==> config.mk <==
export PLATFORM = asap7
export DESIGN_NAME = decode_stage
export DESIGN_NICKNAME = d
export VERILOG_FILES = /design/src/rtl/decode_pkg.sv /design/src/rtl/decode_scoreboard.sv /design/src/rtl/decode_stage.sv
export SDC_FILE = /design/constraint.sdc
export NUM_CORES = 1
export LEC_CHECK = 0
export ABC_AREA = 1
export BUFFER_PORTS_ARGS = -buffer_cell BUFx4_ASAP7_75t_R
export CAP_MARGIN = 10
export CORE_MARGIN = 1
export CORE_UTILIZATION = 45
export CORNER = TC
export DETAILED_ROUTE_END_ITERATION = 16
export GPL_ROUTABILITY_DRIVEN = 0
export PLACE_DENSITY = 0.77
export RECOVER_POWER = 25
export SLEW_MARGIN = 10
export SYNTH_ARGS = -nofsm -noshare
export SYNTH_HDL_FRONTEND = slang
export SYNTH_SLANG_ARGS = --single-unit
==> constraint.sdc <==
# times in ps, capacitances in fF
create_clock -name clk -period 540 [get_ports clk]
set_input_delay 27 -clock clk [delete_from_list [all_inputs] [get_ports clk]]
set_output_delay 27 -clock clk [all_outputs]
set_load 1 [all_outputs]
==> src/rtl/decode_pkg.sv <==
// Shared opcode constants and instruction field helpers for the decode stage.
// Field helpers take the widths as arguments so any OPC_W/REG_W combination can use them.
package decode_pkg;

  localparam logic [31:0] OP_NOP = 32'd0;
  localparam logic [31:0] OP_ST  = 32'd14;
  localparam logic [31:0] OP_BR  = 32'd15;

  function automatic logic writes_rd(input logic [31:0] op);
    return !(op == OP_NOP || op == OP_ST || op == OP_BR);
  endfunction

  function automatic logic [31:0] fld_mask(input int w);
    return (32'd1 << w) - 32'd1;
  endfunction

  // Instruction layout is {opcode, rd, rs, rt}, MSB first.
  function automatic logic [31:0] fld_rt(input logic [31:0] instr, input int reg_w);
    return instr & fld_mask(reg_w);
  endfunction

  function automatic logic [31:0] fld_rs(input logic [31:0] instr, input int reg_w);
    return (instr >> reg_w) & fld_mask(reg_w);
  endfunction

  function automatic logic [31:0] fld_rd(input logic [31:0] instr, input int reg_w);
    return (instr >> (2 * reg_w)) & fld_mask(reg_w);
  endfunction

  function automatic logic [31:0] fld_op(input logic [31:0] instr, input int opc_w,
                                        input int reg_w);
    return (instr >> (3 * reg_w)) & fld_mask(opc_w);
  endfunction

endpackage

==> src/rtl/decode_scoreboard.sv <==
// Per-register pending-write scoreboard with one set port, one clear port and
// two hazard queries. Register 0 is never busy.
module decode_scoreboard
  import decode_pkg::*;
#(
  parameter int NREGS = 16,
  parameter int REG_W = $clog2(NREGS)
) (
  input  logic             clk,
  input  logic             rst,
  input  logic             set_en,
  input  logic [REG_W-1:0] set_addr,
  input  logic             clr_en,
  input  logic [REG_W-1:0] clr_addr,
  input  logic [REG_W-1:0] qa_addr,
  output logic             qa_busy,
  input  logic [REG_W-1:0] qb_addr,
  output logic             qb_busy
);

  logic [NREGS-1:0] busy_q;
  logic [NREGS-1:0] busy_d;

  // NOTE: every signal written in always_comb gets a default first so no latch is inferred.
  always_comb begin
    busy_d = busy_q;
    if (clr_en && clr_addr != '0) busy_d[clr_addr] = 1'b0;
    // Set is applied last so a new writer keeps ownership over a same-cycle writeback.
    if (set_en && set_addr != '0) busy_d[set_addr] = 1'b1;
    busy_d[0] = 1'b0;
  end

  // NOTE: the scoreboard is a plain flop vector, so it is fully reset; a true RAM would not be.
  // NOTE: sequential state uses non-blocking assignments only.
  always_ff @(posedge clk or posedge rst) begin
    if (rst) busy_q <= '0;
    else     busy_q <= busy_d;
  end

  assign qa_busy = busy_q[qa_addr];
  assign qb_busy = busy_q[qb_addr];

endmodule

==> src/rtl/decode_stage.sv <==
// Instruction decode stage: field split, operand read, scoreboard stall, one output slot.
// Define DECODE_BYPASS_EN to forward a same-cycle writeback into the issuing operands.
module decode_stage
  import decode_pkg::*;
#(
  parameter int DATA_W  = 16,
  parameter int NREGS   = 16,
  parameter int OPC_W   = 4,
  parameter int REG_W   = $clog2(NREGS),
  parameter int INSTR_W = OPC_W + 3 * REG_W
) (
  input  logic               clk,
  input  logic               rst,
  input  logic               in_valid,
  output logic               in_ready,
  input  logic [INSTR_W-1:0] in_instr,
  output logic [REG_W-1:0]   rf_rs_addr,
  output logic [REG_W-1:0]   rf_rt_addr,
  input  logic [DATA_W-1:0]  rf_rs_data,
  input  logic [DATA_W-1:0]  rf_rt_data,
  input  logic               wb_valid,
  input  logic [REG_W-1:0]   wb_addr,
  input  logic [DATA_W-1:0]  wb_data,
  output logic               out_valid,
  input  logic               out_ready,
  output logic [OPC_W-1:0]   opcode,
  output logic [REG_W-1:0]   rdidx,
  output logic [DATA_W-1:0]  rsval,
  output logic [DATA_W-1:0]  rtval
);

  logic [OPC_W-1:0]  op;
  logic [REG_W-1:0]  rd, rs, rt;
  logic              rs_busy, rt_busy, rs_haz, rt_haz, accept;
  logic [DATA_W-1:0] rs_val, rt_val;

  logic              out_valid_q, out_valid_d;
  logic [OPC_W-1:0]  opcode_q, opcode_d;
  logic [REG_W-1:0]  rdidx_q, rdidx_d;
  logic [DATA_W-1:0] rsval_q, rsval_d, rtval_q, rtval_d;

  assign op = OPC_W'(fld_op(32'(in_instr), OPC_W, REG_W));
  assign rd = REG_W'(fld_rd(32'(in_instr), REG_W));
  assign rs = REG_W'(fld_rs(32'(in_instr), REG_W));
  assign rt = REG_W'(fld_rt(32'(in_instr), REG_W));

  assign rf_rs_addr = rs;
  assign rf_rt_addr = rt;

  decode_scoreboard #(.NREGS(NREGS), .REG_W(REG_W)) u_sb (
    .clk      (clk),
    .rst      (rst),
    .set_en   (accept && writes_rd(32'(op))),
    .set_addr (rd),
    .clr_en   (wb_valid),
    .clr_addr (wb_addr),
    .qa_addr  (rs),
    .qa_busy  (rs_busy),
    .qb_addr  (rt),
    .qb_busy  (rt_busy)
  );

`ifdef DECODE_BYPASS_EN
  logic rs_byp, rt_byp;
  assign rs_byp = wb_valid && wb_addr == rs && rs != '0;
  assign rt_byp = wb_valid && wb_addr == rt && rt != '0;
  assign rs_haz = rs_busy && !rs_byp;
  assign rt_haz = rt_busy && !rt_byp;
  assign rs_val = (rs == '0) ? '0 : (rs_byp ? wb_data : rf_rs_data);
  assign rt_val = (rt == '0) ? '0 : (rt_byp ? wb_data : rf_rt_data);
`else
  logic unused_wb_data;
  assign unused_wb_data = ^wb_data;
  assign rs_haz = rs_busy;
  assign rt_haz = rt_busy;
  assign rs_val = (rs == '0) ? '0 : rf_rs_data;
  assign rt_val = (rt == '0) ? '0 : rf_rt_data;
`endif

  assign in_ready = !rst && !(rs_haz || rt_haz) && (!out_valid_q || out_ready);
  assign accept   = in_valid && in_ready;

  always_comb begin
    out_valid_d = out_valid_q;
    opcode_d    = opcode_q;
    rdidx_d     = rdidx_q;
    rsval_d     = rsval_q;
    rtval_d     = rtval_q;
    if (accept) begin
      out_valid_d = 1'b1;
      opcode_d    = op;
      rdidx_d     = rd;
      rsval_d     = rs_val;
      rtval_d     = rt_val;
    end else if (out_ready) begin
      out_valid_d = 1'b0;
    end
  end

  always_ff @(posedge clk or posedge rst) begin
    if (rst) begin
      out_valid_q <= 1'b0;
      opcode_q    <= '0;
      rdidx_q     <= '0;
      rsval_q     <= '0;
      rtval_q     <= '0;
    end else begin
      out_valid_q <= out_valid_d;
      opcode_q    <= opcode_d;
      rdidx_q     <= rdidx_d;
      rsval_q     <= rsval_d;
      rtval_q     <= rtval_d;
    end
  end

  assign out_valid = out_valid_q;
  assign opcode    = opcode_q;
  assign rdidx     = rdidx_q;
  assign rsval     = rsval_q;
  assign rtval     = rtval_q;

endmodule

==> results of run 1 <==
-- registers in the layout, summed over array words and instances (netlist names) --
signal,flops
out_valid,1
opcode,4
u_sb.busy_q,15
rsval,16
rtval,16
rdidx,4
-- critical path, delay by kind of cell (launching register included) --
| family | cells | cell delay, ps |
|---|---|---|
| AOI/OAI and AO/OA | 4 | 60 |
| buffers and inverters | 1 | 80 |
| DFF | 1 | 77 |
| and+or+nand+nor | 4 | 111 |
-- metrics by stage --
step / cell area [µm²] / utilization / setup WS (ps)
after floorplan: 58.90 / - / 129.0
after global placement: 68.47 / 0.5533 / 171.5
after detailed placement: 68.47 / 0.5533 / 168.5
after CTS: 69.60 / 0.5625 / 171.2
after global routing: 69.58 / 0.5623 / 154.2
final: 69.58 / 0.5623 / 160.3
-- per-layer routing --
metal,GRT usage,vias to the layer above,part of all wire
M7,0,-,0
M6,0,0,0
M5,0.03421,0,0.060
M4,0.02689,71,0.068
M3,0.1663,197,0.52
M2,0.1608,2155,0.36
M1,-,1559,-
-- cell usage after synthesis (all sizes together) --
| master | instances |
|---|---|
| OR4 | 10 |
| DFFASRHQN | 56 |
| NAND3 | 43 |
| NOR2 | 60 |
| TIEHI | 1 |
| AOI211 | 1 |
| AO21 | 17 |
| INV | 99 |
| OR3 | 9 |
| AOI21 | 11 |
| AND3 | 10 |
| OAI21 | 67 |
| OA21 | 1 |
| AO22 | 1 |
| NAND2 | 6 |
| AND2 | 3 |
| BUF | 34 |
-- cells by family after synthesis --
| group | count (synthesis) | synth area share |
|---|---|---|
| AOI/OAI and AO/OA | 98 | 0.1946 |
| other | 1 | 0.0007742 |
| DFF | 56 | 0.3757 |
| and+or+nand+nor | 141 | 0.2818 |
| buffers and inverters | 133 | 0.1471 |
-- what timing repair did --
| action | CTS | global route |
|---|---|---|
| hold buffers | 5 | 0 |
| resized for setup | 0 | 0 |
| hold endpoints to repair | 5 | 0 |
| setup endpoints to repair | 0 | 0 |
-- where the power goes --
part           internal, mW  switching [mW]
registers             0.169          0.0383
clock network        0.0209          0.0404
logic                 0.102          0.0845
-- final cells by class --
type	count	area (µm²)
Multi-Input combinational cell	239	26.91
Fill cell	672	54.16
Tie cell	56	2.449
Sequential cell	56	21.23
Clock buffer	6	0.5832
Tap cell	82	2.391
Inverter	99	4.476
Clock inverter	2	0.1895
Timing Repair Buffer	113	11.34
-- worst min-delay path by stage --
| stage | from | to | slack [ps] |
|---|---|---|---|
| after floorplan | in_instr[12] | opcode[0] | 36 |
| after global placement | rdidx[3] | rdidx[3] | 57 |
| after global routing | in_instr[8] | u_sb.busy_q[6] | 1 |
| after CTS | in_instr[8] | rdidx[0] | 2 |
| after detailed placement | rtval[7] | rtval[7] | 57 |
| final | in_instr[8] | rdidx[0] | 2 |
==> results.txt, run 1 <==
Final setup TNS: 0 ps
Critical-path cell list: NOR2x1 -> OAI21x1 -> AOI21x1 -> NOR2x1 -> OAI21x1 -> NOR2x2 -> BUFx3 -> NAND3x1 -> OAI21x1
Pin count of the biggest net entering global routing: 57
Crit path DAT: 420 ps
Top-area cell type share of the netlist area: 0.3757
Vias in the first global route: 3,978
DPL Wire Length: 865.6 µm
Fin. Hold Viols: 0
WHS: 2.293 ps
Drt total wl: 1101 µm
M3 WL post-DR: 568 µm
Critical path type: flop to flop
Fin cells: 653
WP data required: 580 ps
Sequential fraction of the synthesis area: 0.3757
DRT Pass-1 Iters: 3
Slew Viols, Final: 0
Synth cell types: 27
Commonest non-fill, non-tap cell in the layout: BUFx4
N_diodes: 0
Wirelength per Cell: 1.686 µm
Crit Path Max Fanout: 29
M2 WL: 391 µm
Least-Margin Pin Slew: 241.4 ps
CP Launch Type: flop
Total CTS buffers: 5
FF-to-FF Start: u_sb.busy_q[6]
GR Util All Layers: 0.07929
Setup Skew: 5.977 ps
Port Buffers: 106
Root buf cell: BUFx4
Drt initial violations: 69
R2r worst-path depth: 9
NumNets Final: 643
Hold depth: 3
Longest Clk Path Bufs: 2
TritonCTS clock tree: built
CP Capture Type: flop
M4 wire length: 75 µm
Rel. slew slack: 0.2455
Power per Cell Area: 6546 nW/µm²
Mapped Avg Cell Area: 0.1317 µm²
Final period utilization: 0.7032
Clk sink count: 56
Post-Syn Area: 56.50 µm²
Worst-Skew Late Latency: 61 ps
DRC: 0
Reg-to-reg endpoint: rsval[7]
P_leak: 45.40 nW
Fmax: 2.633 GHz
Vias per inst: 6.098
Synth-to-Final Area Change: 23.15%
Tot Pwr: 0.4554 mW
Horiz. Die Dim: 13.20 µm
Most frequent cells in the layout: BUFx4 (111), INVx1 (95), OAI21x1 (67)
First-pass GRT wire length: 1838 µm
Synth top area cells: DFFASRHQNx1 (38%), OAI21x1 (14%), NAND3x1 (12%)
FP Rows: 41
CP Capture Point: rsval[7]
R2R setup slack: 160 ps
Max-cap violations: 0
Global route overflow: 0
Run status: finished, final reports clean
Vias: 3,982
Antenna Nets Post-Route: 0
Crit path from: u_sb.busy_q[6]
Total number of yosys warnings: 1
Critical-path top delay cell: BUFx3
Largest area contributor in the netlist: DFFASRHQNx1
Share of post-route cells with drive strength above 1: 0.2312
H-tree levels: 2
Hold Crit Class: input port to flop
Clock slew at reported path FFs: 33 ps
Core footprint: 123.7 µm²
Full die area: 174.3 µm²
#FFs+latches synth: 56
Die height: 13.20 µm
Boundary Pins: 123
Final min period: 379.7 ps
Max stage delay on crit path: 80 ps
Placed Instances: 640
Synth Instances: 429
Initial core utilization: 0.4566
Most used cell, CP: OAI21x1
Setup violators final: 0
RSZ-0062 raised after global routing: false
Max VDD drop: 3287 µV
Post-CTS Setup Bufs: 0
Power figures use the tool's default switching activity.
==> run 2, diff against run 1 <==
--- a/config.mk
+++ b/config.mk
@@ -13,7 +13,7 @@
 export CORNER = TC
 export DETAILED_ROUTE_END_ITERATION = 16
 export GPL_ROUTABILITY_DRIVEN = 0
-export PLACE_DENSITY = 0.77
+export PLACE_DENSITY = 0.8
 export RECOVER_POWER = 25
 export SLEW_MARGIN = 10
 export SYNTH_ARGS = -nofsm -noshare
==> constraint.sdc (replaced) <==
# times in ps, capacitances in fF
create_clock -name clk -period 320 [get_ports clk]
set_input_delay 16 -clock clk [delete_from_list [all_inputs] [get_ports clk]]
set_output_delay 16 -clock clk [all_outputs]
set_load 1 [all_outputs]
==> results.txt, run 2 (synthesis results as in run 1) <==
Boundary Pins: 123
CP Capture Point: in_ready
Crit path from: u_sb.busy_q[4]
GR Util All Layers: 0.08105
Power per Cell Area: 11,220 nW/µm²
R2R setup slack: 12 ps
DRC: 0
Longest Clk Path Bufs: 2
Full die area: 174.3 µm²
Clk sink count: 56
Synth-to-Final Area Change: 26.84%
Final worst slack: 11.01 ps
R2r worst-path depth: 10
Reg-to-reg endpoint: rsval[7]
FF-to-FF Start: u_sb.busy_q[4]
Antenna Nets Post-Route: 0
Initial core utilization: 0.4566
Placement Cell Area: 68.96 µm²
Wirelength per Cell: 1.706 µm
Crit path DAT: 293 ps
Commonest non-fill, non-tap cell in the layout: BUFx4
Least-Margin Pin Slew: 237.7 ps
Reg area: 21.23 µm²
Total CTS buffers: 5
DPL Wire Length: 896.5 µm
Hold Crit Class: input port to flop
Rel. slew slack: 0.2572
H-tree levels: 2
FP Rows: 41
Critical path type: flop to primary output
CP Launch Type: flop
Vias: 4,099
NumNets Final: 663
Run status: finished, final reports clean
Drt total wl: 1148 µm
Pin count of the biggest net entering global routing: 57
Place WS: 20.92 ps
Horiz. Die Dim: 13.20 µm
Root buf cell: BUFx4
Crit Path Max Fanout: 7
Comb power frac: 0.403
Share of post-route cells with drive strength above 1: 0.2572
Final min period: 309.0 ps
Register share of total power: 0.436
Most frequent cells in the layout: BUFx4 (111), INVx1 (95), OAI21x1 (67)
Layout Utilization: 0.5791
P_int: 0.5297 mW
Clock slew at reported path FFs: 31 ps
Vias per inst: 6.091
Sw Share: 0.3413
FILL cells: 642
First-pass GRT wire length: 1877 µm
Port Buffers: 106
Max VDD drop: 5898 µV
Worst-Skew Late Latency: 60 ps
Post-Layout Inst Area: 71.66 µm²
TritonCTS clock tree: built
Psw: 0.2746 mW
Fmax: 3.236 GHz
Global route overflow: 0
Setup Skew: 4.739 ps
Final setup TNS: 0 ps
Vias in the first global route: 4,018
Setup violators final: 0
DRT Pass-1 Iters: 4
Clk pwr share: 0.161
Multi-input logic area: 26.91 µm²
Die height: 13.20 µm
P_leak: 48.73 nW
N_diodes: 0
CP Capture Type: primary output
Slew Viols, Final: 0
Max-cap violations: 0
Core footprint: 123.7 µm²
Final period utilization: 0.9656
Fin. Hold Viols: 0
Drt initial violations: 92
WP data required: 304 ps
-- run 2: cell count changes in the layout (fill, tap and decap cells not counted), sizes merged --
cell  change
BUF      +22
INV       -2
-- run 2: worst min path at each step --
stage,from,endpoint,slack (ps),cells past startpoint
after floorplan,in_instr[12],opcode[0],25,2
after detailed placement,in_instr[12],opcode[0],54,3
final,in_instr[15],opcode[3],2,4
after global placement,in_instr[12],opcode[0],53,3
after CTS,in_instr[12],opcode[0],0.7,4
after global routing,in_instr[15],opcode[3],0.2,4
-- run 2: what timing repair did --
item / CTS / global route
gates resized for setup: 2 / 0
endpoints found under the setup margin: 1 / 1
setup buffers: 1 / 7
hold endpoints to repair: 23 / 2
hold buffers: 10 / 2
-- run 2: worst max-delay path: stages, from the launching register on --
cell and delay (ps):
DFFASRHQNx1 77, INVx1 19, AOI21x1 14, NAND3x1 20
AOI21x1 12, NAND2x1 17, NOR2x2 20, BUFx6f 25
BUFx4 26
-- run 2: power groups by stage --
stage	combinational (mW)	clock, mW	sequential, mW
floorplan	0.186	0	0.345
global placement	0.315	0	0.355
detailed placement	0.320	0	0.356
CTS	0.324	0.130	0.351
global route	0.342	0.137	0.356
finish	0.324	0.130	0.350
-- run 2: metrics by stage --
stage,power [mW],hold WS [ps],std cells
finish,0.8043,2.234,673
global route,0.8349,0.2005,673
CTS,0.8047,0.7344,664
detailed placement,0.6754,53.54,645
global placement,0.6701,52.92,645
floorplan,0.5304,25.26,484
-- run 2: area by class of cell --
type / instances / share of cell area
sequential: 56 / 0.2962
inverter: 99 / 0.06246
multi-input combinational: 239 / 0.3756
clock buffer: 8 / 0.01526
tap: 82 / 0.03337
timing repair buffer: 133 / 0.1829
tie: 56 / 0.03418
-- run 2: layer usage --
metal	wire, µm	global-route usage
M5	59	0.02882
M3	598	0.1727
M7	0	0
M2	402	0.1725
M6	0	0
M4	88	0.02124
==> run 3, diff against run 2 <==
--- a/config.mk
+++ b/config.mk
@@ -11,11 +11,14 @@
 export CORE_MARGIN = 1
 export CORE_UTILIZATION = 45
 export CORNER = TC
+export CTS_BUF_LIST = BUFx8_ASAP7_75t_R
 export DETAILED_ROUTE_END_ITERATION = 16
 export GPL_ROUTABILITY_DRIVEN = 0
-export PLACE_DENSITY = 0.8
+export PLACE_DENSITY = 0.79
 export RECOVER_POWER = 25
 export SLEW_MARGIN = 10
 export SYNTH_ARGS = -nofsm -noshare
 export SYNTH_HDL_FRONTEND = slang
+export SYNTH_HIERARCHICAL = 1
+export SYNTH_MINIMUM_KEEP_SIZE = 0
 export SYNTH_SLANG_ARGS = --single-unit
==> results.txt, run 3 <==
GR Util All Layers: 0.08553
#FFs+latches synth: 56
NumNets Final: 704
Horiz. Die Dim: 13.36 µm
Critical-path top delay cell: DFFASRHQNx1
Most instantiated cells after synthesis: NOR2x1 (105), INVx1 (95), AOI21x1 (85)
Boundary Pins: 123
Fmax: 3.178 GHz
Post-Syn Area: 58.12 µm²
Synth top area cells: DFFASRHQNx1 (37%), AOI21x1 (17%), NOR2x1 (16%)
Crit Path Max Fanout: 10
DPL Wire Length: 913.9 µm
N_diodes: 0
Clk sink count: 56
DRC: 0
DRT Pass-1 Iters: 2
P_leak: 52.51 nW
Pin count of the biggest net entering global routing: 42
FP Rows: 41
Top-count cell post-synth: NOR2x1
Async SR Flop Fraction: 1.000
R2r worst-path depth: 13
Critical path type: flop to flop
Crit path from: u_sb/busy_q[13]
Final min period: 314.7 ps
Fin. Hold Viols: 0
WP data required: 364 ps
Slew Viols, Final: 42
Worst-Skew Late Latency: 52 ps
Final setup TNS: 0 ps
Hold Crit Class: input port to async pin
CP Capture Type: flop
Full die area: 178.6 µm²
Largest area contributor in the netlist: DFFASRHQNx1
M4 wire length: 111 µm
Port Buffers: 106
M2 WL: 423 µm
Top Layer Used: M5
Max VDD drop: 7547 µV
Violated checks: max-slew violations
Power per Cell Area: 11,970 nW/µm²
Antenna Nets Post-Route: 0
Clock slew at reported path FFs: 22 ps
Vias per inst: 6.028
Drt initial violations: 48
Synth-to-Final Area Change: 29.10%
Mapped Avg Cell Area: 0.1253 µm²
Critical-path cell list: NAND2x1 -> NAND2x1 -> AOI21x1 -> OAI21x1 -> NAND2x2 -> NOR2x1 -> NAND2x1 -> NOR2x2 -> BUFx3 -> BUFx4f -> BUFx12f -> AOI21x1 -> NOR2x1
Share of post-route cells with drive strength above 1: 0.2642
RSZ-0062 raised after global routing: true
Max stage delay on crit path: 74 ps
Sequential fraction of the synthesis area: 0.3653
Setup Skew: 3.832 ps
M3 WL post-DR: 619 µm
Main flop type after synthesis: DFFASRHQNx1
Place WS: 5.456 ps
First-pass GRT wire length: 1977 µm
Total number of yosys warnings: 33
Initial core utilization: 0.4652
Crit path depth: 13
Vias: 4,304
CP Capture Point: rtval[6]
Crit path DAT: 359 ps
FF-to-FF Start: u_sb/busy_q[13]
Final period utilization: 0.9833
Setup violators final: 0
Worst Path Buf+Inv: 3
Longest Clk Path Bufs: 2
Most used cell, CP: NAND2x1
Root buf cell: BUFx8
H-tree levels: 2
Global route overflow: 0
Total CTS buffers: 5
Crit-path leading delay family: simple AND/OR/NAND/NOR gates
Final worst slack: 5.342 ps
TritonCTS clock tree: built
Least-Margin Pin Slew: 360.0 ps
Rel. slew slack: -0.1250
Run status: complete, but fails checks
Vias in the first global route: 4,215
Die height: 13.36 µm
Synth cell types: 23
Drt total wl: 1215 µm
Reg-to-reg endpoint: rtval[6]
Wirelength per Cell: 1.702 µm
Max-cap violations: 0
Most frequent cells in the layout: BUFx4 (105), NOR2x1 (104), INVx1 (93)
CP Launch Type: flop
R2R setup slack: 5 ps
Core footprint: 124.9 µm²
Commonest non-fill, non-tap cell in the layout: BUFx4
Synth Instances: 464
Top-area cell type share of the netlist area: 0.3653
-- run 3: cell types whose count changed in the layout (fill, tap and decap cells not counted), moves of 5 or more --
cell,change
OR4x1,-9
BUFx4,-6
OR3x1,-9
BUFx2,-5
NAND3x1,-42
OAI21x1,-45
AOI21x1,+74
NOR2x1,+46
BUFx8,+6
NAND2x1,+13
NOR2x2,+11
-- run 3: power breakdown --
part           switching, mW  internal [mW]
registers             0.0339          0.296
logic                  0.212          0.217
clock network         0.0705         0.0673
total                  0.317          0.581
-- run 3: metrics by stage --
step,power (mW),instance area [µm²],instances,hold slack [ps],utilization
finish,0.8979,75.03,714,3.057,0.6005
global route,0.9327,75.03,714,2.145,0.6005
CTS,0.8936,74.07,707,2.070,0.5928
detailed placement,0.7447,71.06,681,49.93,0.5688
global placement,0.7386,71.06,681,49.27,0.5688
floorplan,0.5960,60.57,518,21.91,-
-- run 3: metal layers --
metal / vias to the layer above / global-route usage
M5: 0 / 0.03061
M6: 0 / 0
M4: 68 / 0.02752
M2: 2318 / 0.1820
M7: - / 0
M3: 235 / 0.1783
M1: 1683 / -
-- run 3: area by class of cell --
| cell class | count | area [µm²] |
|---|---|---|
| Timing Repair Buffer | 135 | 14.22 |
| Sequential cell | 56 | 21.23 |
| Multi-Input combinational cell | 279 | 28.90 |
| Tie cell | 56 | 2.449 |
| Tap cell | 82 | 2.391 |
| Fill cell | 647 | 49.91 |
| Clock inverter | 2 | 0.1750 |
| Inverter | 98 | 4.622 |
| Clock buffer | 6 | 1.050 |
-- run 3: logic make-up after synthesis --
logic type / count (synthesis) / synth area share
simple gates: 153 / 0.2494
buf+inv: 127 / 0.1370
compound gates: 126 / 0.2469
flops: 56 / 0.3653
other cells: 2 / 0.001505
-- run 3: repair_timing --
action | 4_1_cts | 5_1_grt
hold endpoints to repair | 9 | 0
resized for setup | 3 | 8
pin swaps | 5 | 12
gates cloned | 2 | 1
setup endpoints to repair | 1 | 26
hold buffers | 8 | 0
setup buffers | 8 | 6
-- run 3: worst min path at each step --
stage,slack (ps),to
floorplan,22,opcode[0]
finish,3,u_sb/busy_q[8]
CTS,2,out_valid
global placement,49,opcode[3]
detailed placement,50,opcode[0]
global route,2,out_valid
